--- config.mk ---
export PLATFORM = ihp-sg13g2
export DESIGN_NAME = btn_event_arbiter
export DESIGN_NICKNAME = d
export VERILOG_FILES = /design/src/rtl/btn_event_arbiter.sv
export SDC_FILE = /design/constraint.sdc
export NUM_CORES = 1
export LEC_CHECK = 0
export BUFFER_PORTS_ARGS = -buffer_cell sg13g2_buf_2
export CORE_MARGIN = 20
export CORE_UTILIZATION = 66
export CTS_BUF_LIST = sg13g2_buf_4 sg13g2_buf_8 sg13g2_buf_16
export CTS_CLUSTER_DIAMETER = 40
export DETAILED_ROUTE_END_ITERATION = 16
export GPL_ROUTABILITY_DRIVEN = 1
export PLACE_DENSITY_LB_ADDON = 0.3
export SLEW_MARGIN = 30
export SYNTH_ARGS = -nofsm -noshare
export SYNTH_HDL_FRONTEND = slang
export SYNTH_SLANG_ARGS = --single-unit
--- constraint.sdc ---
create_clock -name clk -period 3.7 [get_ports clk]
set_input_delay 0.37 -clock clk [delete_from_list [all_inputs] [get_ports clk]]
set_output_delay 0.37 -clock clk [all_outputs]
set_load 0.005 [all_outputs]
--- src/rtl/btn_event_arbiter.sv ---
// Button event arbiter: latches rising edges from four level requests,
// offers them one at a time to a consumer with fixed priority (bit0 first),
// waits for an acknowledge (with optional timeout), then enforces a lockout.
module btn_event_arbiter #(
  parameter int HOLDOFF     = 25000000,
  parameter int ACK_TIMEOUT = 50000000
) (
  input  logic       clk,
  input  logic       rst,
  input  logic [3:0] req_in,
  input  logic       ev_ack,
  output logic       ev_valid,
  output logic [1:0] ev_id,
  output logic [3:0] pending,
  output logic       busy,
  output logic       drop
);

  localparam int HW = $clog2(HOLDOFF + 1);
  localparam int GW = (ACK_TIMEOUT > 0) ? $clog2(ACK_TIMEOUT + 1) : 1;
  localparam logic [HW-1:0] HOLD_LAST  = HW'(HOLDOFF - 1);
  localparam logic [GW-1:0] GRANT_LAST = GW'((ACK_TIMEOUT > 0) ? ACK_TIMEOUT - 1 : 0);

  typedef enum logic [1:0] {
    IDLE  = 2'd0,
    GRANT = 2'd1,
    HOLD  = 2'd2
  } state_t;

  state_t          state, state_next;
  logic [3:0]      req_prev;
  logic [3:0]      rise;
  logic [3:0]      clr;
  logic [1:0]      sel;
  logic [3:0]      pending_next;
  logic            ev_valid_next;
  logic [1:0]      ev_id_next;
  logic            drop_next;
  logic [GW-1:0]   grant_cnt, grant_cnt_next;
  logic [HW-1:0]   hold_cnt, hold_cnt_next;

  // Busy is a pure decode of the state; all other outputs are registered.
  assign busy = (state != IDLE);

  // Next-state, counter and output computation for the arbiter FSM.
  // NOTE: every variable gets a default first so no path leaves one unassigned
  // (an unassigned path in always_comb would infer a latch).
  always_comb begin
    state_next     = state;
    ev_valid_next  = ev_valid;
    ev_id_next     = ev_id;
    drop_next      = 1'b0;
    grant_cnt_next = grant_cnt;
    hold_cnt_next  = hold_cnt;
    clr            = 4'b0000;
    sel            = 2'd0;
    rise           = req_in & ~req_prev;

    // Lowest index wins: scan high to low so the last hit is the lowest bit.
    for (int i = 3; i >= 0; i--) begin
      if (pending[i]) sel = 2'(i);
    end

    case (state)
      IDLE: begin
        if (|pending) begin
          state_next     = GRANT;
          ev_valid_next  = 1'b1;
          ev_id_next     = sel;
          clr[sel]       = 1'b1;
          grant_cnt_next = '0;
        end
      end
      GRANT: begin
        if (ev_ack) begin
          state_next    = HOLD;
          ev_valid_next = 1'b0;
          hold_cnt_next = '0;
        end else if ((ACK_TIMEOUT != 0) && (grant_cnt == GRANT_LAST)) begin
          state_next    = HOLD;
          ev_valid_next = 1'b0;
          drop_next     = 1'b1;
          hold_cnt_next = '0;
        end else if (ACK_TIMEOUT != 0) begin
          grant_cnt_next = grant_cnt + 1'b1;
        end
      end
      HOLD: begin
        if (hold_cnt == HOLD_LAST) begin
          state_next = IDLE;
        end else begin
          hold_cnt_next = hold_cnt + 1'b1;
        end
      end
      default: begin
        state_next    = IDLE;
        ev_valid_next = 1'b0;
      end
    endcase

    // A new edge on the bit being granted takes precedence over its clear.
    pending_next = (pending & ~clr) | rise;
  end

  // State and output registers with synchronous reset.
  // NOTE: sequential state uses non-blocking assignments so every register
  // samples the pre-edge values regardless of statement order.
  always_ff @(posedge clk) begin
    if (rst) begin
      state     <= IDLE;
      req_prev  <= req_in;  // buttons held through reset produce no edge
      pending   <= 4'b0000;
      ev_valid  <= 1'b0;
      ev_id     <= 2'd0;
      drop      <= 1'b0;
      grant_cnt <= '0;
      hold_cnt  <= '0;
    end else begin
      state     <= state_next;
      req_prev  <= req_in;
      pending   <= pending_next;
      ev_valid  <= ev_valid_next;
      ev_id     <= ev_id_next;
      drop      <= drop_next;
      grant_cnt <= grant_cnt_next;
      hold_cnt  <= hold_cnt_next;
    end
  end

endmodule
==> summary.md, run 1 <==
| Metric | Value |
|---|---|
| Worst Hold Margin | `0.253 ns` |
| Syn_area_per_cell | `15.7 um^2` |
| Reg2Reg Launch Point | `grant_cnt[12]$_SDFFE_PP0P_` |
| Metal3 track utilization from global routing | `0.140` |
| Final Util | `0.832` |
| Chip Height | `142 um` |
| Final WS setup | `1.93 ns` |
| Worst r2r path cells | `8` |
| Yosys top cell area share | `0.461` |
| Worst Skew | `0.0136 ns` |
| P_leak | `166 nW` |
| Yosys cell types | `32` |
| TritonRoute pass-1 iters | `5` |
| CORE AREA | `10000 um^2` |
| # rows | `26` |
| # clock sinks | `65` |
| Setup-failing EPs final | `0` |
| WL/cell | `23.1 um` |
| Largest net degree at the start of global routing | `17` |
| Pre-CTS setup slack | `2.02 ns` |
| Grt total ovfl | `0` |
| Min-delay worst type | `in2reg` |
| Tap Count | `0` |
| Maximum clock path buffer count | `2` |
| Chip Width | `142 um` |
| Die Footprint | `20200 um^2` |
| Initial antenna violation count | `0` |
| Slew margin rel. | `0.866` |
| Yosys reg bits | `65` |
| Placed cell count | `515` |
| Worst hold start | `rst` |
| H-tree Lvls | `4` |
| RePlAce Congestion | `0.522` |
| Final number of max-transition violations | `0` |
| CP Launch Point | `grant_cnt[12]$_SDFFE_PP0P_` |
| Hold depth | `4` |
| Status | `complete, but fails checks` |
| Final period util | `0.479` |
| Pwr dens | `246 nW/um^2` |
| Antenna cells | `0` |
| DP HPWL | `9090 um` |
| Slowest cell delay on critical path | `0.27 ns` |
| Mux contribution to synthesized area | `0.0763` |
| Synth area leader | `dfrbpq_1` |
| Commonest cells in the netlist | `dfrbpq_1 (65), a21oi_1 (44), nor3_1 (41)` |
| Fillers | `343` |
| Setup Crit Path Kind | `reg2reg` |
| Max-fanout violation count | `1` |
| CP max FO | `7` |
| Fin cells | `551` |
| ANT nets after route | `0` |
| Peak supply drop | `2900 uV` |
| Failing checks | `max-fanout violations` |
| Achievable Freq | `564 MHz` |
| Worst-Margin Slew | `0.337 ns` |
| Simple-Gate Fraction of Synth Area | `0.297` |
| Total wire length | `12700 um` |
| Critical Path AT | `2.11 ns` |
| Via count | `3556` |
| Fraction of layout cells with a size suffix above 1 | `0.0726` |
| Main combinational cell family by area after synthesis | `simple AND/OR/NAND/NOR gates` |
| Vias/cell | `6.45` |
| Root buf cell | `buf_4` |
| Critical Path Most Common Cell | `buf_1` |
| Post-synthesis xor/xnor area fraction | `0` |
| Syn. warnings | `1` |
| CTS tree | `built` |
| Clock slew at reported path FFs | `0.03 ns` |
| Max-Cap Viols | `0` |
| First-pass GRT wire length | `20400 um` |
| Synth-to-layout area growth | `20.5%` |
| Ranking of synthesized cells by area | `dfrbpq_1 (46%), mux2_1 (7.6%), a21oi_1 (5.8%)` |
| Top FF cell, synth | `dfrbpq_1` |
| I/O Pins | `16` |
| PortBufs | `15` |
| RSZ-0062 raised after global routing | `no` |
| Nets | `545` |
| Most frequent cell after synthesis | `dfrbpq_1` |
| Netlist Area Pre-Place | `6900 um^2` |
| Residual DRC | `0` |
| Starting Density | `0.690` |
| Metal4 usage | `0` |
| Critical Path Start Type | `register` |
| Worst path cell trace | `nand4_1 -> nor4_2 -> and4_1 -> o21ai_1 -> buf_1 -> buf_1 -> a21oi_1 -> mux2_1` |
| Critical Path RT | `4.04 ns` |
| Sequential share of the synthesized area | `0.461` |
| Crit path max-delay cell type | `and4_1` |
| Setup TNS | `0 ns` |
| Final Hold Fails | `0` |
| Min Clock Period, post-route | `1.77 ns` |
| Vias in the first global route | `3392` |
| Gate Count Post-Synth | `439` |
| DRT iter0 DRCs | `312` |
| Top Usage Layer GRT | `Metal2` |
| Total track usage | `0.0889` |
| Setup crit end kind | `register` |
| Post-CTS sizing | `0` |
| Worst-Skew Late Latency | `0.46 ns` |
| Fraction of the mapped netlist area in compound gates | `0.106` |
| Total CTS buffers | `17` |
| Metal2 GRT Util | `0.226` |
==> routing by layer <==
layer / wire length, um / share of wire
Metal5: 21 / 0.0017
Metal3: 5580 / 0.44
Metal2: 6380 / 0.50
Metal4: 731 / 0.057
==> final timing paths <==
kind	to	slack (ns)
setup / recovery	hold_cnt[19]$_SDFFE_PP0P_	1.93
hold / removal	grant_cnt[2]$_SDFFE_PP0P_	0.25
setup reg to reg	hold_cnt[19]$_SDFFE_PP0P_	1.93
hold reg to reg	ev_id[0]$_SDFFE_PP0P_	0.30
==> worst max-delay path, delay by kind of cell (launching register included) <==
kind | cells | cell delay [ns]
and+or+nand+nor | 3 | 0.67
DFF | 1 | 0.24
AOI/OAI and AO/OA | 2 | 0.27
buffers and inverters | 2 | 0.32
muxes | 1 | 0.17
==> power breakdown <==
group / internal (W) / switching, W / total, W
clock: 0.000672 / 0.000261 / 0.000933
combinational: 0.0000382 / 0.0000962 / 0.000134
sequential: 0.000967 / 0.00000862 / 0.000976
==> cell type report <==
| type | count | area, um^2 | share of cell area |
|---|---|---|---|
| Clock buffer | 17 | 740 | 0.0890 |
| Clock inverter | 15 | 81.6 | 0.00982 |
| Inverter | 26 | 142 | 0.0170 |
| Multi-Input combinational cell | 318 | 3310 | 0.398 |
| Sequential cell | 65 | 3180 | 0.383 |
| Tie cell | 65 | 472 | 0.0567 |
| Timing Repair Buffer | 45 | 390 | 0.0469 |
==> repair_timing <==
item / CTS / global route
endpoints found under the hold margin: 0 / 4
hold buffers: 0 / 4
setup buffers: 0 / 0
==> layout by cell type (no fill, tap or decap), types with 18 or more instances in the layout <==
cell type	instances
and3_1	18
a21oi_1	44
dfrbpq_1	65
tiehi	65
mux2_1	29
nor2_1	35
nand3_1	23
buf_1	26
nor3_1	41
inv_1	41
nand2_1	25
o21ai_1	23
==> flip-flops by register name (all words and copies together) (netlist names) <==
register   cells
ev_id          2
req_prev       4
state          2
ev_valid       1
drop           1
hold_cnt      25
pending        4
grant_cnt     26
==> stage by stage <==
| stage | cell area [um^2] | power, W |
|---|---|---|
| global placement | 7430 | 0.00111 |
| detailed placement | 7430 | 0.00111 |
| CTS | 8250 | 0.00205 |
| floorplan | 7360 | 0.00107 |
| global route | 8320 | 0.00210 |
| finish | 8320 | 0.00204 |
==> kinds of logic after synthesis <==
logic type,Yosys count
and+or+nand+nor,212
DFF,65
buffers and inverters,55
AOI/OAI and AO/OA,77
muxes,29
other,1
Note: power is estimated with default switching activity, not from simulation.
==> inputs of run 2 (changes only) <==
ABC_AREA = 1   (was default)
CORE_UTILIZATION = 60   (was 66)
clock period = 1.85 ns   (was 3.7 ns; I/O delays follow)
==> run 2 against run 1 <==
The flow still finishes with violations (max-fanout violations). Critical path type unchanged. Sequential share of layout area increased by 5.0 points. Clock skew shrank 0.0053 ns. Total power grew 94%. Core utilization fell by 3.7 points. Worst hold slack worse by 0.051 ns. Combinational power grew 25%. Die area fell by 5.5%. Via count down 22%.
==> summary.md, run 2 <==
| Metric | Value |
|---|---|
| Tap Count | `0 (unchanged)` |
| Chip Height | `138 um (-2.8%)` |
| Total track usage | `0.0744 (-0.0145)` |
| Yosys top cell area share | `0.549 (+0.0877)` |
| Commonest cells in the netlist | `dfrbpq_1 (65), nor2_1 (56), nand2_1 (47)` |
| Yosys cell types | `28 (-13%)` |
| Critical Path RT | `2.19 ns (-1.85 ns)` |
| Most frequent cells in the layout | `dfrbpq_1 (65), tiehi (65), inv_1 (61)` |
| WL/cell | `19.7 um (-15%)` |
| CORE AREA | `9250 um^2 (-7.5%)` |
| Clock slew at reported path FFs | `0.03 ns (about the same)` |
| Comb pwr share | `0.042 (-0.024)` |
| Starting Density | `0.627 (-0.0633)` |
| Setup-failing EPs final | `0 (unchanged)` |
| DRT iter0 DRCs | `182 (-42%)` |
| Critical Path Start Type | `register` |
| Vias in the first global route | `2747 (-19%)` |
| Syn. warnings | `1 (unchanged)` |
| Largest regs | `grant_cnt x26, hold_cnt x25` |
| Antenna cells | `0 (unchanged)` |
| Power share of the clock group | `0.468 (+0.011)` |
| DP HPWL | `7130 um (-22%)` |
| Worst-Skew Late Latency | `0.46 ns (about the same)` |
| Final period util | `0.882 (+0.403)` |
| Synth area leader | `dfrbpq_1` |
| Pwr dens | `539 nW/um^2 (+120%)` |
| Crit path max-delay cell type | `nand4_1` |
| Worst-Margin Slew | `0.325 ns (-0.0117 ns)` |
| Achievable Freq | `613 MHz (+8.6%)` |
| Total wire length | `9860 um (-22%)` |
| Total power | `0.00396 W (+94%)` |
| Ranking of synthesized cells by area | `dfrbpq_1 (55%), nor2_1 (7.0%), nand2_1 (5.9%)` |
| Slowest cell delay on critical path | `0.24 ns (-0.03 ns)` |
| TritonRoute pass-1 iters | `6 (+1)` |
| CTS tree | `built` |
| Worst path cell trace | `inv_1 -> nand2_1 -> nor2_1 -> nand2_1 -> nor2_2 -> nand2_2 -> nand2b_2 -> nand2_2 -> nand2_2 -> nand4_1 -> nor3_2 -> inv_2 -> nor2_2 -> nor2_1 -> nor2_2` |
| Largest net degree at the start of global routing | `17 (unchanged)` |
| Synth-to-layout area growth | `26.8%` |
| Cell-internal power | `0.00332 W (+98%)` |
| Yosys reg bits | `65 (unchanged)` |
| Initial antenna violation count | `0 (unchanged)` |
| Setup Crit Path Kind | `reg2reg` |
| Maximum clock path buffer count | `2 (unchanged)` |
| Final number of max-transition violations | `0 (unchanged)` |
| NetSw | `0.000642 W (+76%)` |
| Min Clock Period, post-route | `1.63 ns (-0.140 ns)` |
| Gate Count Post-Synth | `379 (-14%)` |
| PortBufs | `15 (unchanged)` |
| # rows | `25 (-3.8%)` |
| Peak supply drop | `6140 uV (+110%)` |
| RSZ-0062 raised after global routing | `no` |
| Critical Path AT | `1.97 ns (-0.14 ns)` |
| I/O Pins | `16 (unchanged)` |
| Worst Skew | `0.00833 ns (-0.00528 ns)` |
| Vias/cell | `5.55 (-14%)` |
| ANT nets after route | `0 (unchanged)` |
| Final Hold Fails | `0 (unchanged)` |
| Syn_area_per_cell | `15.3 um^2 (-2.7%)` |
| Sequential power share | `0.490 (+0.012)` |
| Switching share of power | `0.162 (-0.0170)` |
| # clock sinks | `65 (unchanged)` |
| Setup TNS | `0 ns (unchanged)` |
| Residual DRC | `0 (unchanged)` |
| P_leak | `167 nW (+1.0%)` |
| Netlist Area Pre-Place | `5800 um^2 (-16%)` |
| Setup crit end kind | `register` |
| Status | `complete, but fails checks` |
| Total CTS buffers | `17 (unchanged)` |
| Sequential share of the synthesized area | `0.549 (+0.0877)` |
| H-tree Lvls | `4 (unchanged)` |
| Nets | `494 (-9.4%)` |
| Min-delay worst type | `in2reg` |
| RePlAce Congestion | `0.506 (-2.9%)` |
| Root buf cell | `buf_4` |
| Slew margin rel. | `0.870 (+0.00468)` |
| Failing checks | `max-fanout violations` |
| Largest reg by FF count | `grant_cnt` |
| Via count | `2776 (-22%)` |
| Grt total ovfl | `0 (unchanged)` |
| Most frequent cell after synthesis | `dfrbpq_1` |
| Max-fanout violation count | `1 (unchanged)` |
| Fraction of layout cells with a size suffix above 1 | `0.110 (+0.0374)` |
| First-pass GRT wire length | `16400 um (-20%)` |
| Top FF cell, synth | `dfrbpq_1` |
| CP max FO | `8 (+1)` |
| Max-Cap Viols | `0 (unchanged)` |
| Die Footprint | `19100 um^2 (-5.5%)` |
| Max reg flops | `26 (unchanged)` |
| Chip Width | `138 um (-2.8%)` |
-- run 2: cell types whose count changed after synthesis, moves of 11 or more --
| cell | change |
|---|---|
| a21oi_1 | -21 |
| inv_1 | +20 |
| mux2_1 | -29 |
| nor3_1 | -11 |
| nor2_1 | +21 |
| nand2_1 | +22 |
| buf_1 | -11 |
| and3_1 | -15 |
-- run 2: routing by layer --
metal,routed length (um),vias up,GRT usage
Metal5,8,-,0
Metal4,353,2,0
Metal3,3930,77,0.106
Metal2,5570,1228,0.204
Metal1,-,1469,-
-- run 2: kinds of logic (layout without fill, tap and decap cells) --
family                 after synthesis  count (layout)  synth area share
AOI/OAI and AO/OA                   50              50            0.0826
buffers and inverters               53             110            0.0523
DFF                                 65              65             0.549
other                                1              65           0.00125
and+or+nand+nor                    210             210             0.315
-- run 2: worst paths after layout --
kind                               from                        end  slack (ns)  depth (start not counted)
min                           req_in[1]        req_prev[1]$_DFF_P_        0.20                          2
max          grant_cnt[24]$_SDFFE_PP0P_  hold_cnt[24]$_SDFFE_PP0P_        0.22                         15
max reg2reg  grant_cnt[24]$_SDFFE_PP0P_  hold_cnt[24]$_SDFFE_PP0P_        0.22                         15
min reg2reg   grant_cnt[1]$_SDFFE_PP0P_  grant_cnt[1]$_SDFFE_PP0P_        0.30                          2
-- run 2: what timing repair did --
action / 4_1_cts / 5_1_grt
hold buffers: 6 / 0
setup buffers: 0 / 0
setup endpoints to repair: 0 / 2
endpoints found under the hold margin: 10 / 0
resized for setup: 0 / 1
-- run 2: final cells by class --
| cell class | instances | area, um^2 |
|---|---|---|
| sequential | 65 | 3180 |
| fill | 365 | 1900 |
| multi-input combinational | 260 | 2310 |
| clock inverter | 15 | 81.6 |
| inverter | 47 | 258 |
| clock buffer | 17 | 740 |
| timing repair buffer | 31 | 307 |
| tie | 65 | 472 |
-- run 2: worst max-delay path, delay by kind of cell, from the launching register on --
family	cells	cell delay, ns
simple gates	13	1.22
buf+inv	2	0.12
flops	1	0.17
-- run 2: through the flow --
step                      hold slack [ns]  std cells   util  instance area (um^2)  worst slack (ns)
after CTS                           0.191        500  0.794                  7350             0.193
after global placement              0.284        462  0.695                  6430             0.296
after floorplan                     0.217        443      -                  6260             0.515
final                               0.202        500  0.794                  7350             0.218
after global routing                0.186        500  0.794                  7350            0.0282
after detailed placement            0.283        462  0.695                  6430             0.250
-- run 2: power groups by stage --
stage | Combinational, W | Sequential (W) | Clock, W
finish | 0.000167 | 0.00194 | 0.00186
global route | 0.000185 | 0.00194 | 0.00194
CTS | 0.000162 | 0.00194 | 0.00188
detailed placement | 0.000150 | 0.00196 | 0
global placement | 0.000144 | 0.00196 | 0
floorplan | 0.0000978 | 0.00196 | 0
==> inputs of run 3 (changes only) <==
PLACE_DENSITY = 0.84   (was default)
PLACE_DENSITY_LB_ADDON = default   (was 0.3)
==> run 3 against run 2 <==
The flow still finishes with violations (max-fanout violations). Worst hold slack gained 0.0021 ns. Via count shrank 0.54%. Sequential cell count is the same. Combinational power is essentially flat. Worst setup slack gained 0.0089 ns. Total power is essentially flat. Cell count grew 0.40%. First-iteration DRC count grew 8.8%. Non-clock buffer count grew 2. Critical path depth shrank 1. Largest power group unchanged.
==> summary.md, run 3 (synthesized netlist as in run 2, its figures left out) <==
| Metric | Value |
|---|---|
| Status | `complete, but fails checks` |
| Failing checks | `max-fanout violations` |
| Tap Count | `0 (unchanged)` |
| Antenna cells | `0 (unchanged)` |
| Final period util | `0.877 (-0.00481)` |
| Vias in the first global route | `2707 (-1.5%)` |
| ANT nets after route | `0 (unchanged)` |
| Nets | `496 (+0.40%)` |
| WL/cell | `18.9 um (-4.0%)` |
| Root buf cell | `buf_4` |
| I/O Pins | `16 (unchanged)` |
| Critical Path RT | `2.18 ns (about the same)` |
| Maximum clock path buffer count | `2 (unchanged)` |
| Largest net degree at the start of global routing | `17 (unchanged)` |
| Final number of max-transition violations | `0 (unchanged)` |
| Fraction of layout cells with a size suffix above 1 | `0.110 (-0.000438)` |
| Chip Width | `138 um (unchanged)` |
| Total track usage | `0.0722 (-0.00220)` |
| Worst-Skew Late Latency | `0.45 ns (about the same)` |
| Total CTS buffers | `17 (unchanged)` |
| Setup TNS | `0 ns (unchanged)` |
| Final Hold Fails | `0 (unchanged)` |
| Chip Height | `138 um (unchanged)` |
| # clock sinks | `65 (unchanged)` |
| Worst-Margin Slew | `0.324 ns (-0.00128 ns)` |
| Max-fanout violation count | `1 (unchanged)` |
| Total wire length | `9500 um (-3.6%)` |
| Vias/cell | `5.50 (-0.94%)` |
| # rows | `25 (unchanged)` |
| RSZ-0062 raised after global routing | `no` |
| Residual DRC | `0 (unchanged)` |
| Synth-to-layout area growth | `27.1%` |
| First-pass GRT wire length | `15800 um (-3.5%)` |
| Most frequent cells in the layout | `dfrbpq_1 (65), tiehi (65), inv_1 (61)` |
| H-tree Lvls | `4 (unchanged)` |
| P_leak | `165 nW (-1.3%)` |
| R2R setup slack | `0.23 ns (about the same)` |
| Max-Cap Viols | `0 (unchanged)` |
| Setup Crit Path Kind | `reg2reg` |
| Max reg flops | `26 (unchanged)` |
| Hold depth | `2 (unchanged)` |
| Starting Density | `0.627 (unchanged)` |
| DP HPWL | `6710 um (-5.9%)` |
| Peak supply drop | `5470 uV (-11%)` |
| Initial antenna violation count | `0 (unchanged)` |
| Slew margin rel. | `0.871 (about the same)` |
| CTS tree | `built` |
| Critical Path AT | `1.96 ns (about the same)` |
| Worst Skew | `0.00541 ns (-0.00292 ns)` |
| Worst Hold Margin | `0.204 ns (+0.00215 ns)` |
| RePlAce Congestion | `0.497 (-1.8%)` |
| Via count | `2761 (-0.54%)` |
| Achievable Freq | `616 MHz (+0.55%)` |
| Min-delay worst type | `in2reg` |
| Setup-failing EPs final | `0 (unchanged)` |
| Clock slew at reported path FFs | `0.03 ns (about the same)` |
| Setup crit end kind | `register` |
| Slowest cell delay on critical path | `0.22 ns (-0.02 ns)` |
| Crit path max-delay cell type | `nand4_1` |
| Pwr dens | `537 nW/um^2 (-0.34%)` |
| Largest reg by FF count | `grant_cnt` |
| CP max FO | `8 (unchanged)` |
| Critical Path Start Type | `register` |
| TritonRoute pass-1 iters | `4 (-2)` |
| Grt total ovfl | `0 (unchanged)` |
| Worst path cell trace | `nand2_1 -> nor2_1 -> nand2_1 -> nor2_2 -> nand2_2 -> nand2b_2 -> nand2_2 -> nand2_2 -> nand4_1 -> nor3_2 -> inv_2 -> nor2_2 -> nor2_1 -> nor2_2` |
| Min Clock Period, post-route | `1.62 ns (-0.00890 ns)` |
| CORE AREA | `9250 um^2 (unchanged)` |
| Largest regs | `grant_cnt x26, hold_cnt x25` |
| DRT iter0 DRCs | `198 (+8.8%)` |
| PortBufs | `15 (unchanged)` |
| Worst r2r path cells | `14 (-1)` |
| Die Footprint | `19100 um^2 (unchanged)` |
-- run 3: path summary, 6_finish.rpt --
check,start,endpoint
hold / removal,req_in[0],req_prev[0]$_DFF_P_
setup / recovery,grant_cnt[13]$_SDFFE_PP0P_,hold_cnt[24]$_SDFFE_PP0P_
hold reg to reg,ev_id[1]$_SDFFE_PP0P_,ev_id[1]$_SDFFE_PP0P_
setup reg to reg,grant_cnt[13]$_SDFFE_PP0P_,hold_cnt[24]$_SDFFE_PP0P_
-- run 3: stage by stage --
step / std cells / total power [W] / worst slack, ns / area, um^2 / utilization
after global routing: 502 / 0.00407 / 0.0181 / 7370 / 0.796
after global placement: 463 / 0.00211 / 0.272 / 6430 / 0.695
after detailed placement: 463 / 0.00211 / 0.239 / 6430 / 0.695
after CTS: 501 / 0.00398 / 0.214 / 7350 / 0.795
final: 502 / 0.00396 / 0.227 / 7370 / 0.796
after floorplan: 443 / 0.00206 / 0.515 / 6260 / -
-- run 3: power breakdown --
part           total, W  internal, W  switching (W)
Clock           0.00185      0.00134       0.000510
Sequential      0.00194      0.00193      0.0000123
Combinational  0.000166    0.0000511       0.000114
-- run 3: final cells by class --
class,instances,area (um^2)
Clock buffer,17,740
Clock inverter,15,81.6
Fill cell,363,1890
Inverter,47,258
Multi-Input combinational cell,260,2310
Sequential cell,65,3180
Tie cell,65,472
Timing Repair Buffer,33,321
-- run 3: routing by layer --
layer,vias to the layer above,routed length [um],global-route usage
Metal1,1467,-,-
Metal3,82,3770,0.105
Metal2,1212,5370,0.194
Metal5,-,0,0
Metal4,0,362,0.00170
-- run 3: timing repair --
action	CTS	global route
endpoints found under the hold margin	9	0
hold buffers	6	0
setup buffers	0	1
gates resized for setup	0	1
setup endpoints to repair	0	2
-- run 3: critical path: cells and delay by family, from the launching register on --
family / cells / cell delay, ns
flops: 1 / 0.21
buf+inv: 1 / 0.06
simple gates: 13 / 1.23
